## src/rtl/mc_bus_pkg.sv

```systemverilog
// ---------------------------------------------------------------------------
// mc_bus_pkg
// Shared definitions for the MCU memory-controller bus responder:
//   - default bus widths
//   - responder FSM state encoding
//   - register address map seen by the MCU
// ---------------------------------------------------------------------------
package mc_bus_pkg;

   localparam int MC_DATA_WIDTH_DEF = 16;
   localparam int MC_ADD_WIDTH_DEF  = 6;

   // Register address map
   localparam logic [5:0] REG_IO_OD_OE    = 6'h00;  // od | oe
   localparam logic [5:0] REG_IO_HL_DIR   = 6'h01;  // hl | dir
   localparam logic [5:0] REG_SRAM_DATA   = 6'h02;
   localparam logic [5:0] REG_LA_SRAM_CTL = 6'h03;
   localparam logic [5:0] REG_LA_COUNT    = 6'h04;
   localparam logic [5:0] REG_PWM_0       = 6'h05;
   localparam logic [5:0] REG_PWM_1       = 6'h06;

   typedef enum logic [2:0] {
      ST_IDLE      = 3'd0,
      ST_WRITE     = 3'd1,
      ST_READ_REQ  = 3'd2,
      ST_READ_WAIT = 3'd3,
      ST_DRIVE     = 3'd4,
      ST_RECOVER   = 3'd5
   } mc_state_t;

endpackage

```

## src/rtl/mc_strobe_filter.sv

```systemverilog
// ---------------------------------------------------------------------------
// mc_strobe_filter
// Two-flop synchronizer for one active-low bus strobe followed by a
// run-length qualifier.
//   i_clk       system clock
//   i_rst       asynchronous active-high reset
//   i_strobe_n  raw active-low strobe from the pad
//   o_level     synchronized strobe level (1 = inactive)
//   o_qual      high while the strobe has been low for FILTER_CYCLES
//               consecutive synchronized cycles, including the current one
// ---------------------------------------------------------------------------
module mc_strobe_filter #(
   parameter int FILTER_CYCLES = 2
) (
   input  logic i_clk,
   input  logic i_rst,
   input  logic i_strobe_n,
   output logic o_level,
   output logic o_qual
);
   import mc_bus_pkg::*;

   localparam int             CW     = $clog2(FILTER_CYCLES + 1);
   localparam logic [CW-1:0]  CNT_SAT = CW'(FILTER_CYCLES);
   // The current low sample completes the run, so only FILTER_CYCLES-1
   // earlier low samples are required.
   localparam logic [CW-1:0]  CNT_TH  = CW'(FILTER_CYCLES - 1);

   logic          r_meta;
   logic          r_sync;
   logic [CW-1:0] r_cnt;

   // Synchronizer; strobes idle high so reset to the inactive level.
   always_ff @(posedge i_clk or posedge i_rst) begin
      if (i_rst) begin
         r_meta <= 1'b1;
         r_sync <= 1'b1;
      end else begin
         r_meta <= i_strobe_n;
         r_sync <= r_meta;
      end
   end

   // Saturating count of consecutive synchronized-low cycles.
   always_ff @(posedge i_clk or posedge i_rst) begin
      if (i_rst) begin
         r_cnt <= '0;
      end else if (r_sync) begin
         r_cnt <= '0;
      end else if (r_cnt != CNT_SAT) begin
         r_cnt <= r_cnt + CW'(1);
      end else begin
         r_cnt <= r_cnt;
      end
   end

   assign o_level = r_sync;
   assign o_qual  = ~r_sync & (r_cnt >= CNT_TH);

endmodule

```

## src/rtl/mc_bus_responder.sv

```systemverilog
// ---------------------------------------------------------------------------
// mc_bus_responder
// FPGA-side responder for the MCU asynchronous parallel memory bus.
// Each qualified MCU write pulse becomes one wr_en strobe; each qualified
// read pulse becomes one rd_en request whose returned data is driven back.
//   clock, reset            system clock, async active-high reset
//   mc_ce/mc_we/mc_oe       active-low bus strobes (asynchronous)
//   mc_add, mc_data_i       bus address / data from the pads
//   mc_data_o, mc_data_oe   read data and pad driver enable
//   wr_en/wr_addr/wr_data   one-cycle register-write strobe
//   rd_en/rd_addr           one-cycle read request; rd_data valid 1 cycle later
//   bus_err                 one-cycle pulse when we and oe qualify together
// ---------------------------------------------------------------------------
module mc_bus_responder
   import mc_bus_pkg::*;
#(
   parameter int MC_DATA_WIDTH = MC_DATA_WIDTH_DEF,
   parameter int MC_ADD_WIDTH  = MC_ADD_WIDTH_DEF,
   parameter int FILTER_CYCLES = 2
) (
   input  logic                     clock,
   input  logic                     reset,
   input  logic                     mc_ce,
   input  logic                     mc_we,
   input  logic                     mc_oe,
   input  logic [MC_ADD_WIDTH-1:0]  mc_add,
   input  logic [MC_DATA_WIDTH-1:0] mc_data_i,
   output logic [MC_DATA_WIDTH-1:0] mc_data_o,
   output logic                     mc_data_oe,
   output logic                     wr_en,
   output logic [MC_ADD_WIDTH-1:0]  wr_addr,
   output logic [MC_DATA_WIDTH-1:0] wr_data,
   output logic                     rd_en,
   output logic [MC_ADD_WIDTH-1:0]  rd_addr,
   input  logic [MC_DATA_WIDTH-1:0] rd_data,
   output logic                     bus_err
);

   logic w_ce_s, w_ce_q;
   logic w_we_s, w_we_q;
   logic w_oe_s, w_oe_q;
   logic w_wr_q, w_rd_q;

   logic [MC_ADD_WIDTH-1:0]  r_add_m,  r_add_s;
   logic [MC_DATA_WIDTH-1:0] r_data_m, r_data_s;

   mc_state_t r_state;
   mc_state_t w_state_nxt;
   logic      w_wr_en_nxt;
   logic      w_rd_en_nxt;
   logic      w_err_nxt;
   logic      w_load_do;

   mc_strobe_filter #(.FILTER_CYCLES(FILTER_CYCLES)) u_ce_filt (
      .i_clk(clock), .i_rst(reset), .i_strobe_n(mc_ce),
      .o_level(w_ce_s), .o_qual(w_ce_q)
   );

   mc_strobe_filter #(.FILTER_CYCLES(FILTER_CYCLES)) u_we_filt (
      .i_clk(clock), .i_rst(reset), .i_strobe_n(mc_we),
      .o_level(w_we_s), .o_qual(w_we_q)
   );

   mc_strobe_filter #(.FILTER_CYCLES(FILTER_CYCLES)) u_oe_filt (
      .i_clk(clock), .i_rst(reset), .i_strobe_n(mc_oe),
      .o_level(w_oe_s), .o_qual(w_oe_q)
   );

   // A strobe only counts while chip enable is also qualified.
   assign w_wr_q = w_ce_q & w_we_q;
   assign w_rd_q = w_ce_q & w_oe_q;

   // Address/data synchronizers; sampled values are only used once the
   // strobes have qualified, long after these have settled.
   always_ff @(posedge clock or posedge reset) begin
      if (reset) begin
         r_add_m  <= '0;
         r_add_s  <= '0;
         r_data_m <= '0;
         r_data_s <= '0;
      end else begin
         r_add_m  <= mc_add;
         r_add_s  <= r_add_m;
         r_data_m <= mc_data_i;
         r_data_s <= r_data_m;
      end
   end

   // Next-state and next-output logic.
   always_comb begin
      w_state_nxt = r_state;
      w_wr_en_nxt = 1'b0;
      w_rd_en_nxt = 1'b0;
      w_err_nxt   = 1'b0;
      w_load_do   = 1'b0;
      case (r_state)
         ST_IDLE: begin
            if (w_wr_q && w_rd_q) begin
               w_state_nxt = ST_RECOVER;
               w_err_nxt   = 1'b1;
            end else if (w_wr_q) begin
               w_state_nxt = ST_WRITE;
               w_wr_en_nxt = 1'b1;
            end else if (w_rd_q) begin
               w_state_nxt = ST_READ_REQ;
               w_rd_en_nxt = 1'b1;
            end else begin
               w_state_nxt = ST_IDLE;
            end
         end
         ST_WRITE: begin
            // Write already committed on entry; just wait out the pulse.
            if (w_we_s || w_ce_s) begin
               w_state_nxt = ST_IDLE;
            end else begin
               w_state_nxt = ST_WRITE;
            end
         end
         ST_READ_REQ: begin
            w_state_nxt = ST_READ_WAIT;
         end
         ST_READ_WAIT: begin
            w_state_nxt = ST_DRIVE;
            w_load_do   = 1'b1;
         end
         ST_DRIVE: begin
            if (w_oe_s || w_ce_s) begin
               w_state_nxt = ST_IDLE;
            end else begin
               w_state_nxt = ST_DRIVE;
            end
         end
         ST_RECOVER: begin
            if (w_we_s && w_oe_s) begin
               w_state_nxt = ST_IDLE;
            end else begin
               w_state_nxt = ST_RECOVER;
            end
         end
         default: begin
            w_state_nxt = ST_IDLE;
         end
      endcase
   end

   // State register and registered strobes/payloads.
   always_ff @(posedge clock or posedge reset) begin
      if (reset) begin
         r_state   <= ST_IDLE;
         wr_en     <= 1'b0;
         wr_addr   <= '0;
         wr_data   <= '0;
         rd_en     <= 1'b0;
         rd_addr   <= '0;
         bus_err   <= 1'b0;
         mc_data_o <= '0;
      end else begin
         r_state <= w_state_nxt;
         wr_en   <= w_wr_en_nxt;
         rd_en   <= w_rd_en_nxt;
         bus_err <= w_err_nxt;
         if (w_wr_en_nxt) begin
            wr_addr <= r_add_s;
            wr_data <= r_data_s;
         end else begin
            wr_addr <= wr_addr;
            wr_data <= wr_data;
         end
         if (w_rd_en_nxt) begin
            rd_addr <= r_add_s;
         end else begin
            rd_addr <= rd_addr;
         end
         if (w_load_do) begin
            mc_data_o <= rd_data;
         end else begin
            mc_data_o <= mc_data_o;
         end
      end
   end

   // Driver enable releases as soon as the synchronized oe/ce goes high,
   // without waiting for the state register, and clears with async reset.
   assign mc_data_oe = (r_state == ST_DRIVE) & ~w_oe_s & ~w_ce_s;

endmodule

```

## config.mk

```make
export PLATFORM = asap7
export DESIGN_NAME = mc_bus_responder
export DESIGN_NICKNAME = d
export VERILOG_FILES = /design/src/rtl/mc_bus_pkg.sv /design/src/rtl/mc_strobe_filter.sv /design/src/rtl/mc_bus_responder.sv
export SDC_FILE = /design/constraint.sdc
export NUM_CORES = 1
export LEC_CHECK = 0
export BUFFER_PORTS_ARGS = -buffer_cell BUFx2_ASAP7_75t_R
export CORE_MARGIN = 0.75
export CORE_UTILIZATION = 30
export CORNER = WC
export CTS_CLUSTER_SIZE = 10
export DETAILED_ROUTE_END_ITERATION = 8
export HOLD_SLACK_MARGIN = 10.0
export SLEW_MARGIN = 40
export SYNTH_ARGS = -nofsm -noshare
export SYNTH_HDL_FRONTEND = slang
export SYNTH_HIERARCHICAL = 1
export SYNTH_MINIMUM_KEEP_SIZE = 0
export SYNTH_SLANG_ARGS = --single-unit
```

## constraint.sdc

```tcl
# times in ps, capacitances in fF
create_clock -name clock -period 750 [get_ports clock]
set_input_delay 150 -clock clock [delete_from_list [all_inputs] [get_ports clock]]
set_output_delay 150 -clock clock [all_outputs]
set_load 0.5 [all_outputs]
```

After elaboration in Yosys (flattened, before gate mapping)
Cells that the tools add are included.
Word-level totals
  bits in registers: 106
  bits in latches: 0
  memory bits (writable): 0
  bits in read-only memories: 0
  bits of input ports: 43
  word-level logic and storage cells: 76
  memories: 0
Cells by class
  add/subtract/negate cells: 3
  $mul: 0
  div/mod/pow operators: 0
  order comparisons: 3
  eq/ne operators: 8
  shift operators: 0
  mux-type cells: 23
  bitwise operators: 10
  reduce and logical (&&, ||, !) cells: 8
Operators by type and width (number)
  $pmux 3 s6: 1
  $mux 2: 8
  $mux 1: 11
  $mux 3: 3
  $and 1x1->1: 7
  $add 2x1->2 const B: 3
  $eq 3x2->1 const B: 2
  $eq 3x3->1 const B: 2
  $ge 2x1->1 const B: 3
  $ne 2x2->1 const B: 3
  $reduce_bool 2->1: 3
  $eq 3x1->1 const B: 1
  $logic_not 3->1: 1
  $not 1->1: 3
  $logic_and 1x1->1: 2
  $logic_or 1x1->1: 2

Logic depth before layout (Yosys ltp)
Gate-level depths: netlist of the first run.
  depth in word-level cells: 7
  mapped depth: 8
  gate-level depth less buffers: 6

Modules after synthesis
The synthesis of the first run kept the hierarchy.
Modules (own cells, without submodules)
  mc_bus_responder: times used 1, cells an instance 284, area each 50.447 um^2, sequential area each 35.634 um^2
  mc_strobe_filter: times used 3, cells an instance 12, area each 2.231 um^2, sequential area each 1.516 um^2

Worst setup path after synthesis of the first run
Ideal clock, no wire load.
  kind: register to register
  start point: reg u_ce_filt.r_sync (netlist: u_ce_filt/o_level)
  end point: reg wr_addr[0]
  arrival time: 345.0 ps
  setup slack: 371.0 ps
  cell stages (with the launch flop): 8
  cells stage by stage: DFFASRHQNx1 > INVx2 > AOI21x1 > AND4x2 > AND3x1 > BUFx10 > BUFx6f > OA21x2
On the way
  longest elaborated chain between the ends: 6
  elaborated cells on any way between the ends: 8
  those cells by class: mux (3); bitwise (4); reduce/logical (1)
RTL lines
  start, declared: line mc_strobe_filter.sv:30  | logic r_sync;
  start signal, assigned: line mc_strobe_filter.sv:40  | r_sync <= r_meta;
  $not 1->1 (*): line mc_strobe_filter.sv:58  | assign o_qual = ~r_sync & (r_cnt >= CNT_TH);
  $and 1x1->1 (*): line mc_strobe_filter.sv:58
  net w_ce_q: line mc_bus_responder.sv:39  | logic w_ce_s, w_ce_q;
  $and 1x1->1 (on tied branches): line mc_bus_responder.sv:70, mc_bus_responder.sv:71
  $mux 1 or $logic_and 1x1->1 (tied branches): line mc_bus_responder.sv:101, mc_bus_responder.sv:98
  $mux 1 (*): line mc_bus_responder.sv:98  | if (w_wr_q && w_rd_q) begin
  $mux 1 (*): line mc_bus_responder.sv:96  | case (r_state)
  end signal, assigned: line mc_bus_responder.sv:163  | wr_addr <= r_add_s;
  end signal, assigned: line mc_bus_responder.sv:166  | wr_addr <= wr_addr;
  end, declared: line mc_bus_responder.sv:31  | output logic [MC_ADD_WIDTH-1:0] wr_addr,
Mark *: on every way through the listed nets, which the timed path passes. The rest lies on a longest branch.
A chain may end at the register's enable or synchronous reset.

Final worst setup path of the first run
  start point: reg u_ce_filt.r_sync (netlist: u_ce_filt/o_level)
  end point: reg wr_addr[1]
Same word-level chain as after synthesis.

==> impl_metrics.yaml, run 1 <==
outcome:
  status: "finished, final reports clean"
pwr:
  cellPowerDensity_nw_per_um2: 5110
  p_switching_mw: 0.107
  peakVddDrop_mv: 1.02
  clkPwrFrac_pct: 18.9
  combPwrFrac_pct: 31.7
  p_int_mw: 0.263
  swShare_pct: 29.0
  pwr-share-seq_pct: 49.4
  p_leak_nw: 575
worst_setup_path:
  cp-end-kind: "flip-flop"
  slowest_delay_ps: 110
  crit_slowest_cell: "DFFASRHQNx1"
  crit_path_start_kind: "flip-flop"
  critPathArrivalTime_ps: 606
  worstPathCellList: "INVx2, AOI21x1, AND4x2, AND3x1, BUFx3, BUFx3, BUFx5, OA21x2"
  cp.required_ps: 819
  critPathTopFamily: "buffers and inverters"
  cp_common_cell: "BUFx3"
  cp_max_fo: 29
  r2r_setup_slack_ps: 213
  critical_path_class: "flip-flop to flip-flop"
  crit_buf_inv: 4
clocking:
  clock_latency_ps: 97
  clock-sinks: 106
  clk_pin_slew_worst_paths_ps: 46
  htree_levels: 3
  cts_buffers: 9
  cts_resized: 0
  cts_buffer_depth: 2
  cts_setup_buffers: 0
  cts_tree: "done"
  clockRootBuffer: "BUFx4"
  cts_hold_buffers: 0
final_layout:
  layout-drive-gt1-share_pct: 31.7
  final_area_um2: 72.6
  fillers: 880
  stdcell_count: 626
  nNetsFinal: 564
  syn2layout_area_growth_pct: 27.1
  multiInputGateArea_um2: 11.5
  final-seq-area_um2: 40.2
  antennaDiodeCount: 0
yosys:
  ys_types: 24
  synth_top_area_share_pct: 70.3
  avgSynthCellArea_um2: 0.179
  synth_warnings: 35
  yosysTopAreaCell: "DFFASRHQNx1"
  synth_cells: 320
  synth.area.top_cells: "DFFASRHQNx1 (70%), OA21x2 (7.9%), NAND2x1 (6.7%)"
  synth_area_um2: 57.1
  ys_ff_latch: 106
  yosysSeqAreaShare_pct: 70.3
floorplanning:
  num_rows: 50
  die_w_um: 15.3
  ioPinCount: 91
  start_util_pct: 30.7
  die_y_um: 15.3
  coreArea_um2: 186
  dieArea_um2: 234
grt:
  grt_pass1_vias: 3241
  grt-busiest-layer: "M2"
  grt_start_max_net_pins: 39
  use_m3_pct: 9.60
  grt_pass1_wl_um: 1460
  grt_use_m4_pct: 2.39
  m2_usage_pct: 10.0
  grt_overflow: 0
  groute.usage.overall_pct: 4.96
drt:
  drt-pass1-iter-count: 3
  post-route-drc-count: 0
  first_iter_violations: 81
  via_count: 3197
  wirelength_um: 878
  route.m3.wl_um: 418
  wl_per_cell_um: 1.40
  antenna_left: 0
  wl_m2_um: 315
  route.m4.wl_um: 96
  vias_per_cell: 5.11
sta:
  maxSlewHeadroom_pct: 46.4
  rsz0062_at_grt: "no"
  tightestPinTransition_ps: 171
  fmax_mhz: 1860
  min_period_ps: 537
  fin_skew_ps: 7.16
  slew_viol_final: 0
  finalSetupViolCount: 0
  layout_worst_path_cycle_share_pct: 71.6
  hold_viol_final: 0
  whs_ps: 45.2
  timing.setup.tns_ps: 0
placement:
  finalWeightedCongestion: 0.520
  port_buffers: 90
  place_area_um2: 70.7
  dpl.hpwl_um: 672
  dp_cells: 610
run:
  cap_violations: 0
min_path:
  min_path_type: "input pin to flip-flop"
-- kinds of logic after synthesis --
| group | share of synthesized area, % |
|---|---|
| other | 0.306 |
| buffers and inverters | 9.21 |
| xor gates and xnor gates | 0.919 |
| DFF | 70.3 |
| and+or+nand+nor | 9.75 |
| AOI/OAI and AO/OA | 9.49 |
-- Yosys cell counts --
master	instances
AND3x1	6
AOI21x1	3
OAI21x1	1
TIEHIx1	4
AND4x2	1
DFFASRHQNx1	106
BUFx6f	2
OR3x1	3
AND2x4	3
OR4x1	1
NOR2x1	1
INVx2	3
INVx1	82
AO221x1	1
BUFx10	1
XOR2x1	3
BUFx12f	3
OA21x2	44
NAND2x1	44
AO21x1	2
AND4x1	1
AND2x2	1
BUFx2	3
AO33x2	1
-- state kept, by name, indices dropped and copies added (netlist names) --
name / flops
mc_data_o: 16
r_data_m: 16
r_data_s: 16
wr_data: 16
r_add_m: 6
r_add_s: 6
rd_addr: 6
wr_addr: 6
r_state: 3
u_ce_filt/r_cnt: 2
u_oe_filt/r_cnt: 2
u_we_filt/r_cnt: 2
bus_err: 1
rd_en: 1
u_ce_filt/o_level: 1
u_ce_filt/r_meta: 1
u_oe_filt/o_level: 1
u_oe_filt/r_meta: 1
u_we_filt/o_level: 1
u_we_filt/r_meta: 1
wr_en: 1
-- path summary, 6_finish.rpt --
| path | startpoint | end | depth (start not counted) |
|---|---|---|---|
| max | u_ce_filt/o_level$_DFF_PP1_ | wr_addr[1]$_DFFE_PP0P_ | 8 |
| min | mc_data_i[12] | r_data_m[12]$_DFF_PP0_ | 1 |
| max reg2reg | u_ce_filt/o_level$_DFF_PP1_ | wr_addr[1]$_DFFE_PP0P_ | 8 |
| min reg2reg | r_data_m[5]$_DFF_PP0_ | r_data_s[5]$_DFF_PP0_ | 1 |
| max in group asynchronous | reset | r_data_s[11]$_DFF_PP0_ | 4 |
| min in group asynchronous | reset | r_add_m[3]$_DFF_PP0_ | 2 |
-- cell usage in the layout, fill, tap and decap left out, types with 2 or more instances in the layout --
cell,count
DFFASRHQNx1,106
TIEHIx1,106
BUFx2,90
INVx1,81
NAND2x1,44
OA21x2,44
BUFx4,9
AND3x1,6
OR3x1,3
INVx3,3
BUFx3,3
XOR2x1,3
AND2x4,3
INVx2,3
AOI21x1,3
AO21x1,2
INVx4,2
BUFx5,2
-- stage by stage --
stage,setup WS (ps),utilization [%],power (mW)
after floorplan,161,-,0.263
after global placement,222,37.6,0.303
after detailed placement,224,38.0,0.306
after CTS,217,39.1,0.375
after global routing,196,39.1,0.388
final,213,39.1,0.371
-- cell type report --
type / instances / area share (%)
Clock buffer: 11 / 1.79
Sequential cell: 106 / 55.3
Timing Repair Buffer: 97 / 10.5
Tie cell: 106 / 6.38
Clock inverter: 5 / 0.863
Multi-Input combinational cell: 116 / 15.9
Tap cell: 100 / 4.02
Inverter: 85 / 5.24
-- per-layer routing --
layer / part of all wire, % / vias to the layer above
M1: - / 1228
M2: 36 / 1735
M3: 48 / 181
M4: 11 / 53
M5: 5.4 / 0
M6: 0 / 0
M7: 0 / -
-- power groups by stage --
stage                     clock network (mW)  registers, mW  logic (mW)
final                                 0.0700          0.183       0.118
after global routing                  0.0759          0.185       0.126
after CTS                             0.0721          0.183       0.120
after detailed placement                   0          0.187       0.119
after global placement                     0          0.186       0.117
after floorplan                            0          0.185      0.0775
Note: power is estimated with default switching activity, not from simulation.
==> run 2: changes to the inputs <==
==> constraint.sdc (replaced) <==
# times in ps, capacitances in fF
create_clock -name clock -period 500 [get_ports clock]
set_input_delay 100 -clock clock [delete_from_list [all_inputs] [get_ports clock]]
set_output_delay 100 -clock clock [all_outputs]
set_load 0.5 [all_outputs]
==> run 2 against run 1 <==
Effect of this change:
- combinational power grew 51%
- sequential share of layout area shrank 0.98 points
- register-to-register slack lost 150 ps
- die area is the same
- final cell count grew 3.7%
- total power grew 54%
- routed wire length grew 5.5%
- final area grew 1.8%
- critical path type is now flip-flop to output pin
- largest power group unchanged
- highest routed layer unchanged
==> impl_metrics.yaml, run 2 (synthesis gave the netlist of run 1 again) <==
min_path:
  min_path_type: "input pin to flip-flop"
  hold_start: "mc_oe"
  hold_depth: 2
worst_setup_path:
  cp-end-kind: "output pin"
  cp_max_fo: 3
  crit_slowest_cell: "DFFASRHQNx1"
  cp.required_ps: 400
  slowest_delay_ps: 110
  critPathArrivalTime_ps: 342
  worstPathCellList: "INVx2, NOR2x1, AND4x1, BUFx2"
  crit_path_start_kind: "flip-flop"
  cp-startpoint: "u_oe_filt/o_level$_DFF_PP1_"
  worstReg2RegEnd: "wr_data[6]$_DFFE_PP0P_"
  critical_path_class: "flip-flop to output pin"
  endpoint: "mc_data_oe"
  rr_startpoint: "u_ce_filt/o_level$_DFF_PP1_"
  reg2regPathDepth: 6
  r2r_setup_slack_ps: 62
sta:
  tightestPinTransition_ps: 167
  min_period_ps: 442
  whs_ps: 21.5
  timing.setup.tns_ps: 0
  maxSlewHeadroom_pct: 47.9
  rsz0062_at_grt: "no"
  slew_viol_final: 0
  layout_worst_path_cycle_share_pct: 88.3
  finalSetupViolCount: 0
  fin_skew_ps: 7.80
  fmax_mhz: 2260
  hold_viol_final: 0
pwr:
  p_int_mw: 0.410
  p_leak_nw: 589
  pwr-share-seq_pct: 48.2
  peakVddDrop_mv: 1.64
  combPwrFrac_pct: 31.2
  swShare_pct: 28.0
  cellPowerDensity_nw_per_um2: 7710
  clkPwrFrac_pct: 20.6
  p_switching_mw: 0.160
  power_mw: 0.570
placement:
  finalWeightedCongestion: 0.523
  dp_cells: 607
  port_buffers: 90
  dpl.hpwl_um: 681
drt:
  via_count: 3349
  wirelength_um: 926
  drt-pass1-iter-count: 4
  antenna_left: 0
  wl_per_cell_um: 1.43
  vias_per_cell: 5.16
  post-route-drc-count: 0
  first_iter_violations: 113
run:
  cap_violations: 0
floorplanning:
  num_rows: 50
  die_y_um: 15.3
  ioPinCount: 91
  start_util_pct: 30.7
  coreArea_um2: 186
  dieArea_um2: 234
  die_w_um: 15.3
outcome:
  status: "finished, final reports clean"
clocking:
  clk_pin_slew_worst_paths_ps: 45
  cts_buffers: 9
  cts_buffer_depth: 2
  cts_tree: "done"
  clock_latency_ps: 97
  clockRootBuffer: "BUFx4"
  cts_resized: 0
  htree_levels: 3
  cts_setup_buffers: 0
  cts_hold_buffers: 25
  clock-sinks: 106
final_layout:
  nNetsFinal: 587
  layout.cells.most_common: "BUFx2"
  syn2layout_area_growth_pct: 29.4
  stdcell_count: 649
  layout-drive-gt1-share_pct: 34.6
  final_cell_mix: "BUFx2 (117), DFFASRHQNx1 (106), TIEHIx1 (106)"
  antennaDiodeCount: 0
  fillers: 917
grt:
  groute.usage.overall_pct: 5.29
  grt_start_max_net_pins: 46
  grt_pass1_wl_um: 1550
  grt_pass1_vias: 3456
  grt_overflow: 0
[run 2: cell count changes in the layout (fill, tap and decap cells not counted)]
cell	delta
BUFx16f	-1
BUFx8	+2
CKINVDCx5p33	-1
BUFx3	-2
INVx4	-1
INVx5	+1
INVx3	-2
BUFx10	+1
BUFx2	+27
BUFx12f	-1
[run 2: power by group through the flow]
stage	registers, mW	clock network [mW]	logic, mW
global route	0.278	0.127	0.192
detailed placement	0.280	0	0.178
finish	0.275	0.117	0.178
CTS	0.275	0.121	0.181
global placement	0.280	0	0.175
floorplan	0.277	0	0.116
[run 2: metal layers]
metal  up-vias  global-route usage [%]  wire length (µm)
M7           -                       0                 0
M6           0                       0                 0
M5           0                    2.31                42
M4          57                    2.27                67
M3         143                    10.9               476
M2        1875                    10.6               339
M1        1274                       -                 -
[run 2: worst min-delay path by stage]
stage / to / slack (ps)
final: u_oe_filt/r_meta$_DFF_PP1_ / 21
after floorplan: r_add_s[0]$_DFF_PP0_ / 67
after CTS: u_oe_filt/r_cnt[1]$_DFFE_PP0P_ / 14
after global routing: r_add_m[3]$_DFF_PP0_ / 11
after global placement: u_ce_filt/o_level$_DFF_PP1_ / 67
after detailed placement: u_oe_filt/o_level$_DFF_PP1_ / 68
[run 2: layout make-up]
class	instances	area, µm²	share of cell area, %
Inverter	85	3.81	5.15
Clock buffer	14	1.85	2.50
Multi-Input combinational cell	116	11.5	15.6
Sequential cell	106	40.2	54.3
Timing Repair Buffer	120	8.85	12.0
Tie cell	106	4.64	6.27
Tap cell	100	2.92	3.94
Clock inverter	2	0.175	0.237
[run 2: critical path: cells and delay by family, from the launching register on]
kind          cells  cell delay [ps]
simple gates      2               74
flops             1              110
buf+inv           2               60
[run 2: through the flow]
stage / util [%] / setup slack (ps) / area [µm²]
after floorplan: - / 121 / 61.6
after global placement: 37.7 / 80.4 / 70.0
after detailed placement: 37.7 / 69.2 / 70.0
after CTS: 39.7 / 51.3 / 73.9
after global routing: 39.8 / 35.0 / 73.9
final: 39.8 / 58.5 / 73.9
==> run 3: changes to the inputs <==
--- a/config.mk
+++ b/config.mk
@@ -6,7 +6,6 @@
 export NUM_CORES = 1
 export LEC_CHECK = 0
 export BUFFER_PORTS_ARGS = -buffer_cell BUFx2_ASAP7_75t_R
-export CORE_MARGIN = 0.75
 export CORE_UTILIZATION = 30
 export CORNER = WC
 export CTS_CLUSTER_SIZE = 10
==> run 3 against run 2 <==
Effect of this change:
- clock skew fell by 0.91 ps
- via count is 2.0% lower
- final area up 0.20%
- largest power group unchanged
- sequential cell count stayed put
- global-route usage shrank 0.48 points
- critical path type unchanged
- sequential share of layout area is 0.11 points lower
- highest routed layer unchanged
==> impl_metrics.yaml, run 3 (synthesis gave the netlist of run 1 again) <==
drt:
  drt-pass1-iter-count: 2
  wirelength_um: 916
  antenna_left: 0
  via_count: 3281
  post-route-drc-count: 0
  first_iter_violations: 52
  vias_per_cell: 5.06
  wl_per_cell_um: 1.41
run:
  cap_violations: 0
clocking:
  clock_latency_ps: 95
  cts_buffers: 9
  cts_tree: "done"
  htree_levels: 3
  cts_setup_buffers: 0
  cts_buffer_depth: 2
  clock-sinks: 106
  clk_pin_slew_worst_paths_ps: 42
  clockRootBuffer: "BUFx4"
worst_setup_path:
  cp-startpoint: "r_state[2]$_DFF_PP0_"
  cp.required_ps: 400
  rr_startpoint: "u_ce_filt/o_level$_DFF_PP1_"
  slowest_delay_ps: 123
  cp_max_fo: 6
  worstPathCellList: "INVx1, AND4x1, BUFx2"
  cp-end-kind: "output pin"
  crit_path_start_kind: "flip-flop"
  critical_path_class: "flip-flop to output pin"
  critPathArrivalTime_ps: 335
  crit_slowest_cell: "DFFASRHQNx1"
min_path:
  min_path_type: "input pin to async pin"
floorplanning:
  num_rows: 50
  start_util_pct: 30.7
  die_y_um: 15.8
  die_w_um: 15.8
  coreArea_um2: 186
  ioPinCount: 91
  dieArea_um2: 250
final_layout:
  stdcell_count: 649
  final_cell_mix: "BUFx2 (116), DFFASRHQNx1 (106), TIEHIx1 (106)"
  antennaDiodeCount: 0
  syn2layout_area_growth_pct: 29.7
  layout.cells.most_common: "BUFx2"
  layout-drive-gt1-share_pct: 34.6
  nNetsFinal: 587
sta:
  tightestPinTransition_ps: 167
  fin_skew_ps: 6.89
  layout_worst_path_cycle_share_pct: 87.1
  slew_viol_final: 0
  finalSetupViolCount: 0
  rsz0062_at_grt: "no"
  min_period_ps: 435
  hold_viol_final: 0
  fmax_mhz: 2300
  maxSlewHeadroom_pct: 47.7
  timing.setup.tns_ps: 0
placement:
  finalWeightedCongestion: 0.527
  dpl.hpwl_um: 682
  dp_cells: 608
  port_buffers: 90
pwr:
  peakVddDrop_mv: 1.79
  cellPowerDensity_nw_per_um2: 7780
  p_leak_nw: 594
  power_mw: 0.576
grt:
  grt_pass1_vias: 3408
  grt_start_max_net_pins: 39
  grt_pass1_wl_um: 1510
  groute.usage.overall_pct: 4.81
  grt_overflow: 0
outcome:
  status: "finished, final reports clean"
==> run 3: cell types whose count changed in the layout (fill, tap and decap cells not counted) <==
cell	previous run	this run
BUFx10	2	4
BUFx2	117	116
BUFx3	1	3
BUFx5	2	1
BUFx8	3	2
INVx3	1	0
==> run 3: power by group <==
part	leakage [nW]	internal, mW	total, mW	switching (mW)
clock	40.2	0.0631	0.124	0.0607
combinational	294	0.106	0.178	0.0716
sequential	260	0.248	0.275	0.0266
total	594	0.417	0.576	0.159
==> run 3: cell type report <==
class	count	area (µm²)
Fill cell	878	112
Sequential cell	106	40.2
Multi-Input combinational cell	116	11.5
Timing Repair Buffer	120	8.84
Tie cell	106	4.64
Inverter	85	3.81
Tap cell	100	2.92
Clock buffer	15	2.08
Clock inverter	1	0.102
==> run 3: repair_timing <==
action | CTS | global route
gates resized for setup | 0 | 0
hold buffers | 25 | 0
endpoints found under the setup margin | 0 | 0
endpoints found under the hold margin | 25 | 0
==> run 3: layer usage <==
metal | routed length (µm) | track usage [%]
M5 | 55 | 2.36
M6 | 0 | 0
M2 | 335 | 9.63
M7 | 0 | 0
M4 | 91 | 2.48
M3 | 433 | 9.34
==> run 3: stage by stage <==
| stage | util (%) | hold slack (ps) | cell area (µm²) | setup slack [ps] |
|---|---|---|---|---|
| detailed placement | 37.7 | 68.2 | 70.1 | 86.8 |
| floorplan | - | 67.2 | 61.6 | 121 |
| CTS | 39.9 | 15.7 | 74.1 | 56.1 |
| global placement | 37.7 | 67.2 | 70.1 | 90.4 |
| finish | 39.9 | 20.2 | 74.1 | 64.5 |
| global route | 39.9 | 12.7 | 74.1 | 44.1 |
==> run 3: critical path, delay by kind of cell, from the launching register on <==
kind / cells / cell delay, ps
and+or+nand+nor: 1 / 52
DFF: 1 / 123
buffers and inverters: 2 / 65
==> run 3: final timing paths <==
| kind | end | slack, ps | depth (start not counted) |
|---|---|---|---|
| max in group asynchronous | wr_data[4]$_DFFE_PP0P_ | 320 | 3 |
| hold reg to reg | r_add_s[1]$_DFF_PP0_ | 61 | 1 |
| min in group clock | u_we_filt/r_meta$_DFF_PP1_ | 24 | 2 |
| hold / removal | u_oe_filt/r_cnt[0]$_DFFE_PP0P_ | 20 | 2 |
| setup / recovery | mc_data_oe | 65 | 3 |
| setup reg to reg | wr_data[0]$_DFFE_PP0P_ | 81 | 6 |
